**src/rtl/pipe_scoreboard_if.sv**
```systemverilog
// ID-stage hazard/forwarding bundle between the decode stage and pipe_scoreboard.
// Pure wiring: the ID request and control inputs come from the master, and the stall/forward/debug results go back to it.
interface pipe_scoreboard_if #(
   parameter int NSTG = 3,
   parameter int RDYW = 2,
   parameter int CNTW = 32
);
   localparam int SELW = $clog2(NSTG + 1);

   logic            id_valid_i;
   logic            id_wen_i;
   logic [4:0]      id_rd_i;
   logic [RDYW-1:0] id_rdy_i;
   logic            id_rs1_en_i;
   logic            id_rs2_en_i;
   logic [4:0]      id_rs1_i;
   logic [4:0]      id_rs2_i;
   logic            hold_i;
   logic            flush_i;

   logic            stall_o;
   logic            bubble_o;
   logic [SELW-1:0] fwd1_sel_o;
   logic [SELW-1:0] fwd2_sel_o;
   logic [NSTG-1:0] slot_valid_o;
   logic [CNTW-1:0] cnt_hazard_o;
   logic [CNTW-1:0] cnt_hold_o;
   logic [CNTW-1:0] cnt_flush_o;

   modport master (
      output id_valid_i, id_wen_i, id_rd_i, id_rdy_i,
             id_rs1_en_i, id_rs2_en_i, id_rs1_i, id_rs2_i, hold_i, flush_i,
      input  stall_o, bubble_o, fwd1_sel_o, fwd2_sel_o, slot_valid_o,
             cnt_hazard_o, cnt_hold_o, cnt_flush_o
   );

   modport slave (
      input  id_valid_i, id_wen_i, id_rd_i, id_rdy_i,
             id_rs1_en_i, id_rs2_en_i, id_rs1_i, id_rs2_i, hold_i, flush_i,
      output stall_o, bubble_o, fwd1_sel_o, fwd2_sel_o, slot_valid_o,
             cnt_hazard_o, cnt_hold_o, cnt_flush_o
   );
endinterface

```
**src/rtl/pipe_scoreboard.sv**
```systemverilog
// Registered scoreboard for the post-decode stages: forward selects and the ID interlock are combinational from the slots.
// Slots advance one step per cycle, and hold_i freezes them; the oldest slot drops off with no back-pressure from WB.
module pipe_scoreboard #(
   parameter int NSTG     = 3,
   parameter int RDYW     = 2,
   parameter int FLUSH_EX = 0,
   parameter int CNTW     = 32
) (
   input logic               clk,
   input logic               rst,
   pipe_scoreboard_if.slave  sb
);
   localparam int SELW = $clog2(NSTG + 1);

   typedef struct packed {
      logic            valid;
      logic            wen;
      logic [4:0]      rd;
      logic [RDYW-1:0] rdy;
   } slot_t;

   typedef struct packed {
      logic            blk;
      logic [SELW-1:0] sel;
   } fwd_t;

   slot_t [NSTG-1:0] slot_q, slot_d;
   logic [CNTW-1:0]  cnt_hazard_q, cnt_hazard_d;
   logic [CNTW-1:0]  cnt_hold_q, cnt_hold_d;
   logic [CNTW-1:0]  cnt_flush_q, cnt_flush_d;

   fwd_t            fwd1, fwd2;
   logic            hazard;
   logic            bubble;
   logic [NSTG-1:0] slot_valid;

   // Scan from the oldest slot down, so the youngest match overwrites older ones.
   function automatic fwd_t lookup(input logic en, input logic [4:0] rs,
                                   input slot_t [NSTG-1:0] s);
      fwd_t r;
      r = '0;
      for (int k = NSTG - 1; k >= 0; k--) begin
         if (en && rs != 5'd0 && s[k].valid && s[k].wen && s[k].rd == rs) begin
            r.blk = (k < int'(s[k].rdy));
            r.sel = r.blk ? '0 : SELW'(k + 1);
         end
      end
      return r;
   endfunction

   always_comb begin
      fwd1   = lookup(sb.id_rs1_en_i, sb.id_rs1_i, slot_q);
      fwd2   = lookup(sb.id_rs2_en_i, sb.id_rs2_i, slot_q);
      hazard = sb.id_valid_i & ~sb.flush_i & (fwd1.blk | fwd2.blk);
      bubble = ~sb.hold_i & (hazard | sb.flush_i | ~sb.id_valid_i);
   end

   always_comb begin
      slot_d = slot_q;
      if (!sb.hold_i) begin
         for (int k = NSTG - 1; k >= 1; k--) begin
            slot_d[k] = slot_q[k-1];
         end
         // The squashed EX instruction is the wrong-path one behind the branch.
         if (FLUSH_EX != 0 && sb.flush_i) begin
            slot_d[1] = '0;
         end
         slot_d[0] = '0;
         if (!bubble) begin
            slot_d[0].valid = 1'b1;
            slot_d[0].wen   = sb.id_wen_i;
            slot_d[0].rd    = sb.id_rd_i;
            slot_d[0].rdy   = sb.id_rdy_i;
         end
      end
   end

   always_comb begin
      cnt_hazard_d = cnt_hazard_q;
      cnt_hold_d   = cnt_hold_q;
      cnt_flush_d  = cnt_flush_q;
      if (sb.hold_i) begin
         if (cnt_hold_q != '1) cnt_hold_d = cnt_hold_q + CNTW'(1);
      end else if (sb.flush_i) begin
         if (cnt_flush_q != '1) cnt_flush_d = cnt_flush_q + CNTW'(1);
      end else if (hazard) begin
         if (cnt_hazard_q != '1) cnt_hazard_d = cnt_hazard_q + CNTW'(1);
      end
   end

   always_ff @(posedge clk or negedge rst) begin
      if (!rst) begin
         slot_q       <= '0;
         cnt_hazard_q <= '0;
         cnt_hold_q   <= '0;
         cnt_flush_q  <= '0;
      end else begin
         slot_q       <= slot_d;
         cnt_hazard_q <= cnt_hazard_d;
         cnt_hold_q   <= cnt_hold_d;
         cnt_flush_q  <= cnt_flush_d;
      end
   end

   always_comb begin
      slot_valid = '0;
      for (int k = 0; k < NSTG; k++) begin
         slot_valid[k] = slot_q[k].valid;
      end
   end

   assign sb.stall_o      = hazard | sb.hold_i;
   assign sb.bubble_o     = bubble;
   assign sb.fwd1_sel_o   = fwd1.sel;
   assign sb.fwd2_sel_o   = fwd2.sel;
   assign sb.slot_valid_o = slot_valid;
   assign sb.cnt_hazard_o = cnt_hazard_q;
   assign sb.cnt_hold_o   = cnt_hold_q;
   assign sb.cnt_flush_o  = cnt_flush_q;
endmodule

```
**src/flat_wrapper.sv**
```systemverilog
// flat-port wrapper written by rule: the top's interface ports become plain ports
module pipe_scoreboard_flat 
#(
   parameter int NSTG     = 3,
   parameter int RDYW     = 2,
   parameter int FLUSH_EX = 0,
   parameter int CNTW     = 32
)
  (clk, rst, sb_id_valid_i, sb_id_wen_i, sb_id_rd_i, sb_id_rdy_i, sb_id_rs1_en_i, sb_id_rs2_en_i, sb_id_rs1_i, sb_id_rs2_i, sb_hold_i, sb_flush_i, sb_stall_o, sb_bubble_o, sb_fwd1_sel_o, sb_fwd2_sel_o, sb_slot_valid_o, sb_cnt_hazard_o, sb_cnt_hold_o, sb_cnt_flush_o);
  pipe_scoreboard_if #(.NSTG(NSTG), .RDYW(RDYW), .CNTW(CNTW)) sb_i ();
  input logic clk;
  input logic rst;
  input wire logic [$bits(sb_i.id_valid_i)-1:0] sb_id_valid_i;
  input wire logic [$bits(sb_i.id_wen_i)-1:0] sb_id_wen_i;
  input wire logic [$bits(sb_i.id_rd_i)-1:0] sb_id_rd_i;
  input wire logic [$bits(sb_i.id_rdy_i)-1:0] sb_id_rdy_i;
  input wire logic [$bits(sb_i.id_rs1_en_i)-1:0] sb_id_rs1_en_i;
  input wire logic [$bits(sb_i.id_rs2_en_i)-1:0] sb_id_rs2_en_i;
  input wire logic [$bits(sb_i.id_rs1_i)-1:0] sb_id_rs1_i;
  input wire logic [$bits(sb_i.id_rs2_i)-1:0] sb_id_rs2_i;
  input wire logic [$bits(sb_i.hold_i)-1:0] sb_hold_i;
  input wire logic [$bits(sb_i.flush_i)-1:0] sb_flush_i;
  output wire logic [$bits(sb_i.stall_o)-1:0] sb_stall_o;
  output wire logic [$bits(sb_i.bubble_o)-1:0] sb_bubble_o;
  output wire logic [$bits(sb_i.fwd1_sel_o)-1:0] sb_fwd1_sel_o;
  output wire logic [$bits(sb_i.fwd2_sel_o)-1:0] sb_fwd2_sel_o;
  output wire logic [$bits(sb_i.slot_valid_o)-1:0] sb_slot_valid_o;
  output wire logic [$bits(sb_i.cnt_hazard_o)-1:0] sb_cnt_hazard_o;
  output wire logic [$bits(sb_i.cnt_hold_o)-1:0] sb_cnt_hold_o;
  output wire logic [$bits(sb_i.cnt_flush_o)-1:0] sb_cnt_flush_o;
  assign sb_i.id_valid_i = sb_id_valid_i;
  assign sb_i.id_wen_i = sb_id_wen_i;
  assign sb_i.id_rd_i = sb_id_rd_i;
  assign sb_i.id_rdy_i = sb_id_rdy_i;
  assign sb_i.id_rs1_en_i = sb_id_rs1_en_i;
  assign sb_i.id_rs2_en_i = sb_id_rs2_en_i;
  assign sb_i.id_rs1_i = sb_id_rs1_i;
  assign sb_i.id_rs2_i = sb_id_rs2_i;
  assign sb_i.hold_i = sb_hold_i;
  assign sb_i.flush_i = sb_flush_i;
  assign sb_stall_o = sb_i.stall_o;
  assign sb_bubble_o = sb_i.bubble_o;
  assign sb_fwd1_sel_o = sb_i.fwd1_sel_o;
  assign sb_fwd2_sel_o = sb_i.fwd2_sel_o;
  assign sb_slot_valid_o = sb_i.slot_valid_o;
  assign sb_cnt_hazard_o = sb_i.cnt_hazard_o;
  assign sb_cnt_hold_o = sb_i.cnt_hold_o;
  assign sb_cnt_flush_o = sb_i.cnt_flush_o;
  pipe_scoreboard #(.NSTG(NSTG), .RDYW(RDYW), .FLUSH_EX(FLUSH_EX), .CNTW(CNTW)) u_core (.clk(clk), .rst(rst), .sb(sb_i));
endmodule
```
**config.mk**
```make
export PLATFORM = ihp-sg13g2
export DESIGN_NAME = pipe_scoreboard_flat
export DESIGN_NICKNAME = d
export VERILOG_FILES = /design/src/rtl/pipe_scoreboard_if.sv /design/src/rtl/pipe_scoreboard.sv /design/src/flat_wrapper.sv
export SDC_FILE = /design/constraint.sdc
export NUM_CORES = 1
export LEC_CHECK = 0
export BUFFER_PORTS_ARGS = -buffer_cell sg13g2_buf_2
export CELL_PAD_IN_SITES_DETAIL_PLACEMENT = 1
export CELL_PAD_IN_SITES_GLOBAL_PLACEMENT = 2
export CORE_ASPECT_RATIO = 1.25
export CORE_UTILIZATION = 30
export DETAILED_ROUTE_END_ITERATION = 6
export PLACE_DENSITY = 0.65
export SETUP_SLACK_MARGIN = 0.1
export SKIP_CTS_REPAIR_TIMING = 1
export SYNTH_ARGS = -nofsm -noshare
export SYNTH_HDL_FRONTEND = slang
export SYNTH_SLANG_ARGS = --single-unit
export TNS_END_PERCENT = 10
```
**constraint.sdc**
```tcl
create_clock -name clk -period 3.12 [get_ports clk]
set_clock_uncertainty 0.1 [all_clocks]
set_input_delay 0.468 -clock clk [delete_from_list [all_inputs] [get_ports clk]]
set_output_delay 0.468 -clock clk [all_outputs]
set_load 0.05 [all_outputs]
```
==> results of run 1 <==
## sequential cells by signal, indices dropped and copies added, names as in the netlist
name	count
u_core.sb.cnt_hazard_o	32
u_core.sb.cnt_flush_o	32
u_core.slot_q	24
u_core.sb.cnt_hold_o	32
u_core.sb.slot_valid_o	3
## layout make-up
type                            instances  area share [%]
Sequential cell                       123           43.86
Multi-Input combinational cell        409           33.85
Clock buffer                           49           10.95
Timing Repair Buffer                  156           9.958
Inverter                               30           1.189
Clock inverter                          5          0.1981
## critical path: stages, from the launching register on
cell      delay, ps
dfrbpq_1        240
xnor2_1         120
nand4_1         210
nor3_1          170
nor4_1          100
a221oi_1        280
nand2_1         250
inv_1            80
a21oi_1          80
buf_2           160
## power by group
part	total [mW]	switching [mW]	internal (mW)
Sequential	2.35	0.0764	2.27
Clock	2.12	0.601	1.52
Combinational	0.383	0.258	0.125
## synthesized netlist by cell type (all sizes together)
cell,number
dfrbpq,123
xnor2,82
nand2,55
xor2,37
nand3,35
nand4,33
inv,30
nor2,23
buf,19
mux2,18
and2,17
nor3,17
nor4,15
o21ai,15
a21oi,12
and3,11
nand2b,10
a21o,8
and4,8
nor2b,5
nand3b,3
a221oi,2
or3,2
or2,1
## metal layers
metal	GRT usage, %	vias to the layer above	wire, µm	share of wire (%)
Metal1	-	2457	-	-
Metal2	17.53	2156	14560	60
Metal3	9.050	29	9480	39
Metal4	0	0	244	1.0
Metal5	0	-	0	0
## per-stage QoR
stage          total power, mW  setup WS, ps  util (%)  cell area (µm²)
2_1_floorplan            2.588         823.0         -            11000
4_1_cts                  4.900         445.3     37.98            13740
3_3_place_gp             2.743         589.9     33.75            12210
3_5_place_dp             2.756         542.7     33.75            12210
5_1_grt                  5.016         257.4     37.98            13740
6_report                 4.854         497.0     37.98            13740
## cells by family after synthesis
kind of cell,after synthesis
compound gates,37
xor+xnor,119
buf+inv,49
flops,123
mux,18
simple gates,235
## final timing paths
path                                         endpoint  depth (start not counted)
setup reg to reg            u_core.sb.cnt_hazard_o[1]                          9
hold reg to reg            u_core.sb.cnt_hazard_o[19]                          1
max in group asynchronous   u_core.sb.cnt_flush_o[10]                          5
hold / removal                       u_core.slot_q[3]                          3
setup / recovery                          sb_bubble_o                          9
min in group asynchronous  u_core.sb.cnt_hazard_o[21]                          1
==> flow_summary.json, run 1 <==
{
  "htree_levels": 5,
  "rows": 56,
  "regArea_um2": 6026,
  "clock_path_buffers": 3,
  "die-area_um2": 51370,
  "final_common_cell": "buf_2",
  "synth_top_area_share_pct": 54.78,
  "multi_input_area_um2": 4650,
  "hold_path_startpoint": "sb_id_rd_i[1]",
  "drv_cap": 0,
  "grt_pass1_vias": 5236,
  "port_buffers": 129,
  "cp_max_fo": 5,
  "violations": "max-fanout violations",
  "worst_pin_slew_ps": 389.8,
  "fin_crit_sh_pct": 84.07,
  "synth-seq-cells": 123,
  "synth_seq_area_share_pct": 54.78,
  "ant_nets": 0,
  "clkTransAtPathRegs_ps": 20,
  "setup_tns_ps": 0,
  "synthCells": 581,
  "period_needed_ps": 2623,
  "fin_nets": 794,
  "hold_viol_final": 0,
  "synth_xor_area_share_pct": 15.70,
  "rr_startpoint": "u_core.sb.cnt_hazard_o[2]",
  "ios": 130,
  "tap_cells": 0,
  "rsz0062_at_grt": "no",
  "overflow": 0,
  "relSlewSlack_pct": 84.45,
  "setup_viol": 0,
  "drt-total-wl_mm": 24.28,
  "reg2reg_slack_ps": 860,
  "ys_warn_count": 1,
  "yosys.area_share.simple_pct": 20.19,
  "start_util_pct": 30.41,
  "synth_comb_area_leader": "simple AND/OR/NAND/NOR gates",
  "grt_use_total_pct": 6.427,
  "n_fill_cell": 2450,
  "die_h_um": 249.1,
  "vias": 4642,
  "layout_common_cells": "buf_2, dfrbpq_1, xnor2_1",
  "antenna_found_initial": 0,
  "cts_tree": "built",
  "min-delay-path-class": "in2reg",
  "drt_iter0_drc": 189,
  "synth_nets": 606,
  "fmax_mhz": 381.2,
  "synth_area_um2": 11000,
  "drc": 0,
  "die_width_um": 206.3,
  "drv_slew": 0,
  "yosysTopAreaCell": "dfrbpq_1",
  "clk_latency_ps": 370,
  "p_leak_nw": 1431,
  "ys_types": 30,
  "arrival_ps": 2050,
  "synthTopCellsByArea": "dfrbpq_1, xnor2_1, xor2_1",
  "routabilityCongestion": 0.4997,
  "wl_per_cell_um": 31.45,
  "irDropWorstVdd_v": 0.001935,
  "path_class": "reg2out",
  "cts.sinks": 123,
  "startpoint": "u_core.slot_q[12]",
  "dp.cells": 718,
  "synthMuxAreaShare_pct": 2.969,
  "avgSynthCellArea_um2": 18.93,
  "diodes": 0,
  "synth_compound_area_share_pct": 3.415,
  "whs_ps": 178.1,
  "critPathRequiredTime_ps": 2550,
  "status": "finished with violations",
  "core_area_um2": 36170,
  "clock-root-buffer": "buf_8",
  "cts_buffers": 49,
  "fanout_violations": 1,
  "firstDrtPassIters": 4,
  "grt_pass1_wl_mm": 37.52,
  "grt_max_degree": 17,
  "start_kind": "flip-flop",
  "crit_path_end_kind": "output pin",
  "dp_hpwl_mm": 19.26,
  "viasPerCell": 6.013,
  "layoutNonFillerInstCount": 772,
  "drive_gt1_share_pct": 23.96,
  "power_density_nw_per_um2": 353.3,
  "area_delta_synth_final_pct": 24.91
}
(Power assumes the default switching activity.)
==> run 2, diff against run 1 <==
--- a/config.mk
+++ b/config.mk
@@ -11,7 +11,7 @@
 export CORE_ASPECT_RATIO = 1.25
 export CORE_UTILIZATION = 30
 export DETAILED_ROUTE_END_ITERATION = 6
-export PLACE_DENSITY = 0.65
+export PLACE_DENSITY = 0.68
 export SETUP_SLACK_MARGIN = 0.1
 export SKIP_CTS_REPAIR_TIMING = 1
 export SYNTH_ARGS = -nofsm -noshare
==> constraint.sdc (replaced) <==
create_clock -name clk -period 2.4 [get_ports clk]
set_clock_uncertainty 0.1 [all_clocks]
set_input_delay 0.36 -clock clk [delete_from_list [all_inputs] [get_ports clk]]
set_output_delay 0.36 -clock clk [all_outputs]
set_load 0.05 [all_outputs]
==> flow_summary.json, run 2 (same netlist as run 1, synthesis figures left out) <==
{
  "drv_cap": 0,
  "grt_max_degree": 17,
  "antenna_found_initial": 0,
  "violations": "max-fanout violations",
  "min-delay-path-class": "in2reg",
  "power_frac_comb_pct": 8.0,
  "fin_crit_sh_pct": 94.36,
  "pwr-share-seq_pct": 48.4,
  "power.internal_mw": 5.102,
  "overflow": 0,
  "fanout_violations": 1,
  "setup_viol": 0,
  "rr_startpoint": "u_core.sb.cnt_hazard_o[6]",
  "ios": 130,
  "crit_chain": "xnor2_1, nand4_1, buf_1, nor3_2, nor4_2, a221oi_1, nand2_2, a21o_1, buf_8",
  "core_area_um2": 36170,
  "power_density_nw_per_um2": 449.5,
  "crit_path_end_kind": "output pin",
  "arrival_ps": 1800,
  "fmax_mhz": 441.6,
  "slowest_delay_ps": 220,
  "p_leak_nw": 1413,
  "start_util_pct": 30.41,
  "drive_gt1_share_pct": 25.44,
  "cts.sinks": 123,
  "area_delta_synth_final_pct": 27.47,
  "utilization_pct": 38.76,
  "die-area_um2": 51370,
  "layout_common_cells": "buf_2, dfrbpq_1, xnor2_1",
  "drt_iter0_drc": 171,
  "wl_metal4_um": 161,
  "r2r-end": "u_core.sb.cnt_hazard_o[13]",
  "htree_levels": 5,
  "routabilityCongestion": 0.5050,
  "die_h_um": 249.1,
  "critPathRequiredTime_ps": 1940,
  "drc": 0,
  "period_needed_ps": 2265,
  "power_mw": 6.302,
  "final_common_cell": "buf_2",
  "wl_per_cell_um": 30.35,
  "drt-total-wl_mm": 24.10,
  "hold_path_end": "u_core.slot_q[4]",
  "relSlewSlack_pct": 85.72,
  "clock-root-buffer": "buf_8",
  "grt_pass1_vias": 5284,
  "dp_hpwl_mm": 19.15,
  "hold_viol_final": 0,
  "die_width_um": 206.3,
  "reg2reg_slack_ps": 410,
  "port_buffers": 129,
  "slowest_stage": "nand4_1",
  "grt_pass1_wl_mm": 37.44,
  "cts_buffers": 49,
  "rr_worst_depth": 9,
  "vias": 4729,
  "rows": 56,
  "drv_slew": 0,
  "start_kind": "flip-flop",
  "irDropWorstVdd_v": 0.007848,
  "ant_nets": 0,
  "whs_path_depth": 3,
  "wl_metal3_mm": 9.433,
  "hold_path_startpoint": "sb_id_rd_i[2]",
  "rsz0062_at_grt": "yes",
  "viasPerCell": 5.956,
  "worst_pin_slew_ps": 358.1,
  "power_switching_mw": 1.199,
  "clk_latency_ps": 360,
  "switching_share_pct": 19.03,
  "wl_metal2_mm": 14.50,
  "grt_use_total_pct": 6.378,
  "clkTransAtPathRegs_ps": 20,
  "status": "finished with violations",
  "fin_nets": 816,
  "cts_tree": "built",
  "diodes": 0,
  "path_class": "reg2out",
  "firstDrtPassIters": 4,
  "tap_cells": 0,
  "clock_path_buffers": 3,
  "cp_max_fo": 3,
  "power_frac_clock_pct": 43.5
}
## run 2: cell types whose count changed in the layout (fill, tap and decap cells not counted), sizes merged
| cell | delta |
|---|---|
| buf | +22 |
## run 2: layout make-up
class | count | area [µm²]
Timing Repair Buffer | 178 | 1577
Inverter | 30 | 165.1
Fill cell | 2445 | 22150
Sequential cell | 123 | 6037
Clock buffer | 49 | 1504
Clock inverter | 5 | 27.22
Multi-Input combinational cell | 409 | 4710
## run 2: critical path: cells and delay by family, from the launching register on
kind | cells | cell delay [ps]
simple gates | 4 | 560
buf+inv | 2 | 240
flops | 1 | 200
compound gates | 2 | 360
xor+xnor | 1 | 100
## run 2: metrics by stage
step	setup slack, ps	hold slack [ps]	setup TNS [ps]	area [µm²]	std cells
global route	16.22	49.68	0	14020	794
floorplan	319.0	162.7	0	11000	581
CTS	-86.34	50.19	-160.9	13810	779
detailed placement	74.39	188.7	0	12270	725
finish	135.3	74.59	0	14020	794
global placement	124.6	174.7	0	12270	725
## run 2: how the worst max path moves through the flow
stage	start	endpoint	slack, ps	cells past startpoint
finish	u_core.slot_q[11]	sb_stall_o	140	9
global route	u_core.slot_q[11]	sb_stall_o	20	9
CTS	u_core.slot_q[15]	sb_stall_o	-90	8
detailed placement	sb_id_rs2_i[0]	sb_stall_o	70	9
global placement	sb_id_rs2_i[3]	sb_stall_o	120	8
floorplan	sb_id_rs1_i[4]	sb_bubble_o	320	9
## run 2: per-layer routing
layer   part of all wire, %  up-vias  GRT usage [%]
Metal5                    0        -              0
Metal4                 0.67        0              0
Metal3                   39       23          9.124
Metal2                   60     2196          17.21
Metal1                    -     2510              -
## run 2: power groups by stage
| stage | combinational [mW] | sequential, mW | clock (mW) |
|---|---|---|---|
| 3_5_place_dp | 0.502 | 3.08 | 0 |
| 4_1_cts | 0.503 | 3.06 | 2.79 |
| 3_3_place_gp | 0.490 | 3.07 | 0 |
| 6_report | 0.507 | 3.05 | 2.74 |
| 5_1_grt | 0.547 | 3.07 | 2.90 |
| 2_1_floorplan | 0.154 | 3.21 | 0 |
==> run 3, diff against run 2 <==
--- a/config.mk
+++ b/config.mk
@@ -9,9 +9,10 @@
 export CELL_PAD_IN_SITES_DETAIL_PLACEMENT = 1
 export CELL_PAD_IN_SITES_GLOBAL_PLACEMENT = 2
 export CORE_ASPECT_RATIO = 1.25
-export CORE_UTILIZATION = 30
+export CORE_UTILIZATION = 34
+export CTS_CLUSTER_SIZE = 4
 export DETAILED_ROUTE_END_ITERATION = 6
-export PLACE_DENSITY = 0.68
+export PLACE_DENSITY = 0.76
 export SETUP_SLACK_MARGIN = 0.1
 export SKIP_CTS_REPAIR_TIMING = 1
 export SYNTH_ARGS = -nofsm -noshare
==> flow_summary.json, run 3 (same netlist as run 1, synthesis figures left out) <==
{
  "crit_chain": "xnor2_1, nand4_1, o21ai_1, buf_1, buf_1, buf_1, buf_1, buf_1, buf_1, buf_1, buf_1, buf_1, nand2b_1, nor4_1, a221oi_1, buf_2, nand2b_1, xnor2_1",
  "rr_worst_depth": 18,
  "fanout_violations": 1,
  "viasPerCell": 6.015,
  "drv_slew": 0,
  "utilization_pct": 44.62,
  "area_delta_synth_final_pct": 27.83,
  "routabilityCongestion": 0.5369,
  "clkTransAtPathRegs_ps": 20,
  "cp_common_cell": "buf_1",
  "start_kind": "flip-flop",
  "ant_nets": 0,
  "path_class": "reg2reg",
  "cts_tree": "built",
  "diodes": 0,
  "layout_common_cells": "buf_2, dfrbpq_1, xnor2_1",
  "worst_pin_slew_ps": 334.0,
  "grt_use_total_pct": 6.977,
  "p_leak_nw": 1119,
  "htree_levels": 5,
  "final_common_cell": "buf_2",
  "r2r-end": "u_core.sb.cnt_hazard_o[1]",
  "die_width_um": 195.9,
  "start_util_pct": 34.90,
  "violations": "max-fanout violations",
  "power_density_nw_per_um2": 449.1,
  "arrival_ps": 2390,
  "rsz0062_at_grt": "yes",
  "drive_gt1_share_pct": 25.00,
  "irDropWorstVdd_v": 0.005843,
  "slowest_stage": "dfrbpq_2",
  "reg2reg_slack_ps": 150,
  "cp_max_fo": 7,
  "ios": 130,
  "wl_per_cell_um": 29.44,
  "rows": 52,
  "slowest_delay_ps": 210,
  "n_fill_cell": 2097,
  "overflow": 0,
  "grt_max_degree": 17,
  "firstDrtPassIters": 4,
  "clock_path_buffers": 3,
  "whs_path_depth": 3,
  "setup_viol": 0,
  "fin_nets": 822,
  "hold_path_startpoint": "sb_id_rd_i[1]",
  "clk_latency_ps": 370,
  "fin_crit_sh_pct": 93.94,
  "antenna_found_initial": 0,
  "port_buffers": 129,
  "drt_iter0_drc": 246,
  "drt-total-wl_mm": 23.55,
  "core_area_um2": 31510,
  "grt_pass1_vias": 5354,
  "dp_hpwl_mm": 18.44,
  "die-area_um2": 46240,
  "cts_buffers": 49,
  "hold_viol_final": 0,
  "period_needed_ps": 2255,
  "drv_cap": 0,
  "tap_cells": 0,
  "rr_startpoint": "u_core.slot_q[15]",
  "critPathRequiredTime_ps": 2530,
  "vias": 4812,
  "drc": 0,
  "die_h_um": 236.1,
  "fmax_mhz": 443.5,
  "crit_path_end_kind": "flip-flop",
  "clock-root-buffer": "buf_8",
  "power_mw": 6.315,
  "status": "finished with violations",
  "min-delay-path-class": "in2reg",
  "startpoint": "u_core.slot_q[15]",
  "relSlewSlack_pct": 86.68,
  "grt_pass1_wl_mm": 37.09,
  "hold_path_end": "u_core.slot_q[3]",
  "cts.sinks": 123
}
[run 3: layout make-up]
| cell class | instances | area, µm² | area share [%] |
|---|---|---|---|
| clock buffers | 49 | 1504 | 10.70 |
| clock inverters | 5 | 27.22 | 0.1936 |
| inverters | 30 | 163.3 | 1.161 |
| repair buffers | 184 | 1609 | 11.45 |
| flip-flops and latches | 123 | 6035 | 42.92 |
| multi-input cells | 409 | 4721 | 33.58 |
[run 3: power breakdown]
| part | internal (mW) | switching [mW] |
|---|---|---|
| Sequential | 2.95 | 0.0989 |
| Clock | 1.98 | 0.782 |
| Combinational | 0.170 | 0.331 |
[run 3: metal layers]
metal / wire length [µm] / GRT usage, % / part of all wire, %
Metal2: 13910 / 19.08 / 59
Metal4: 102 / 0 / 0.43
Metal3: 9522 / 9.956 / 40
Metal5: 13 / 0 / 0.055
[run 3: through the flow]
stage / cell area [µm²] / setup TNS [ps] / setup WS, ps / hold WS [ps] / instances
6_report: 14060 / 0 / 145.4 / 75.53 / 800
5_1_grt: 14060 / -20.27 / -12.48 / 61.03 / 800
4_1_cts: 13820 / -97.10 / -49.20 / 58.03 / 781
3_5_place_dp: 12290 / 0 / 128.7 / 183.7 / 727
3_3_place_gp: 12290 / 0 / 173.4 / 177.1 / 727
2_1_floorplan: 11000 / 0 / 319.0 / 162.7 / 581
[run 3: worst max path at each step]
stage,depth (start not counted),to
floorplan,9,sb_bubble_o
global placement,8,sb_stall_o
detailed placement,8,sb_stall_o
CTS,8,sb_stall_o
global route,9,sb_bubble_o
finish,18,u_core.sb.cnt_hazard_o[1]
[run 3: critical path, delay by kind of cell (launching register included)]
kind / cells / cell delay, ps
buf+inv: 10 / 820
compound gates: 2 / 390
simple gates: 4 / 410
flops: 1 / 210
xor+xnor: 2 / 200
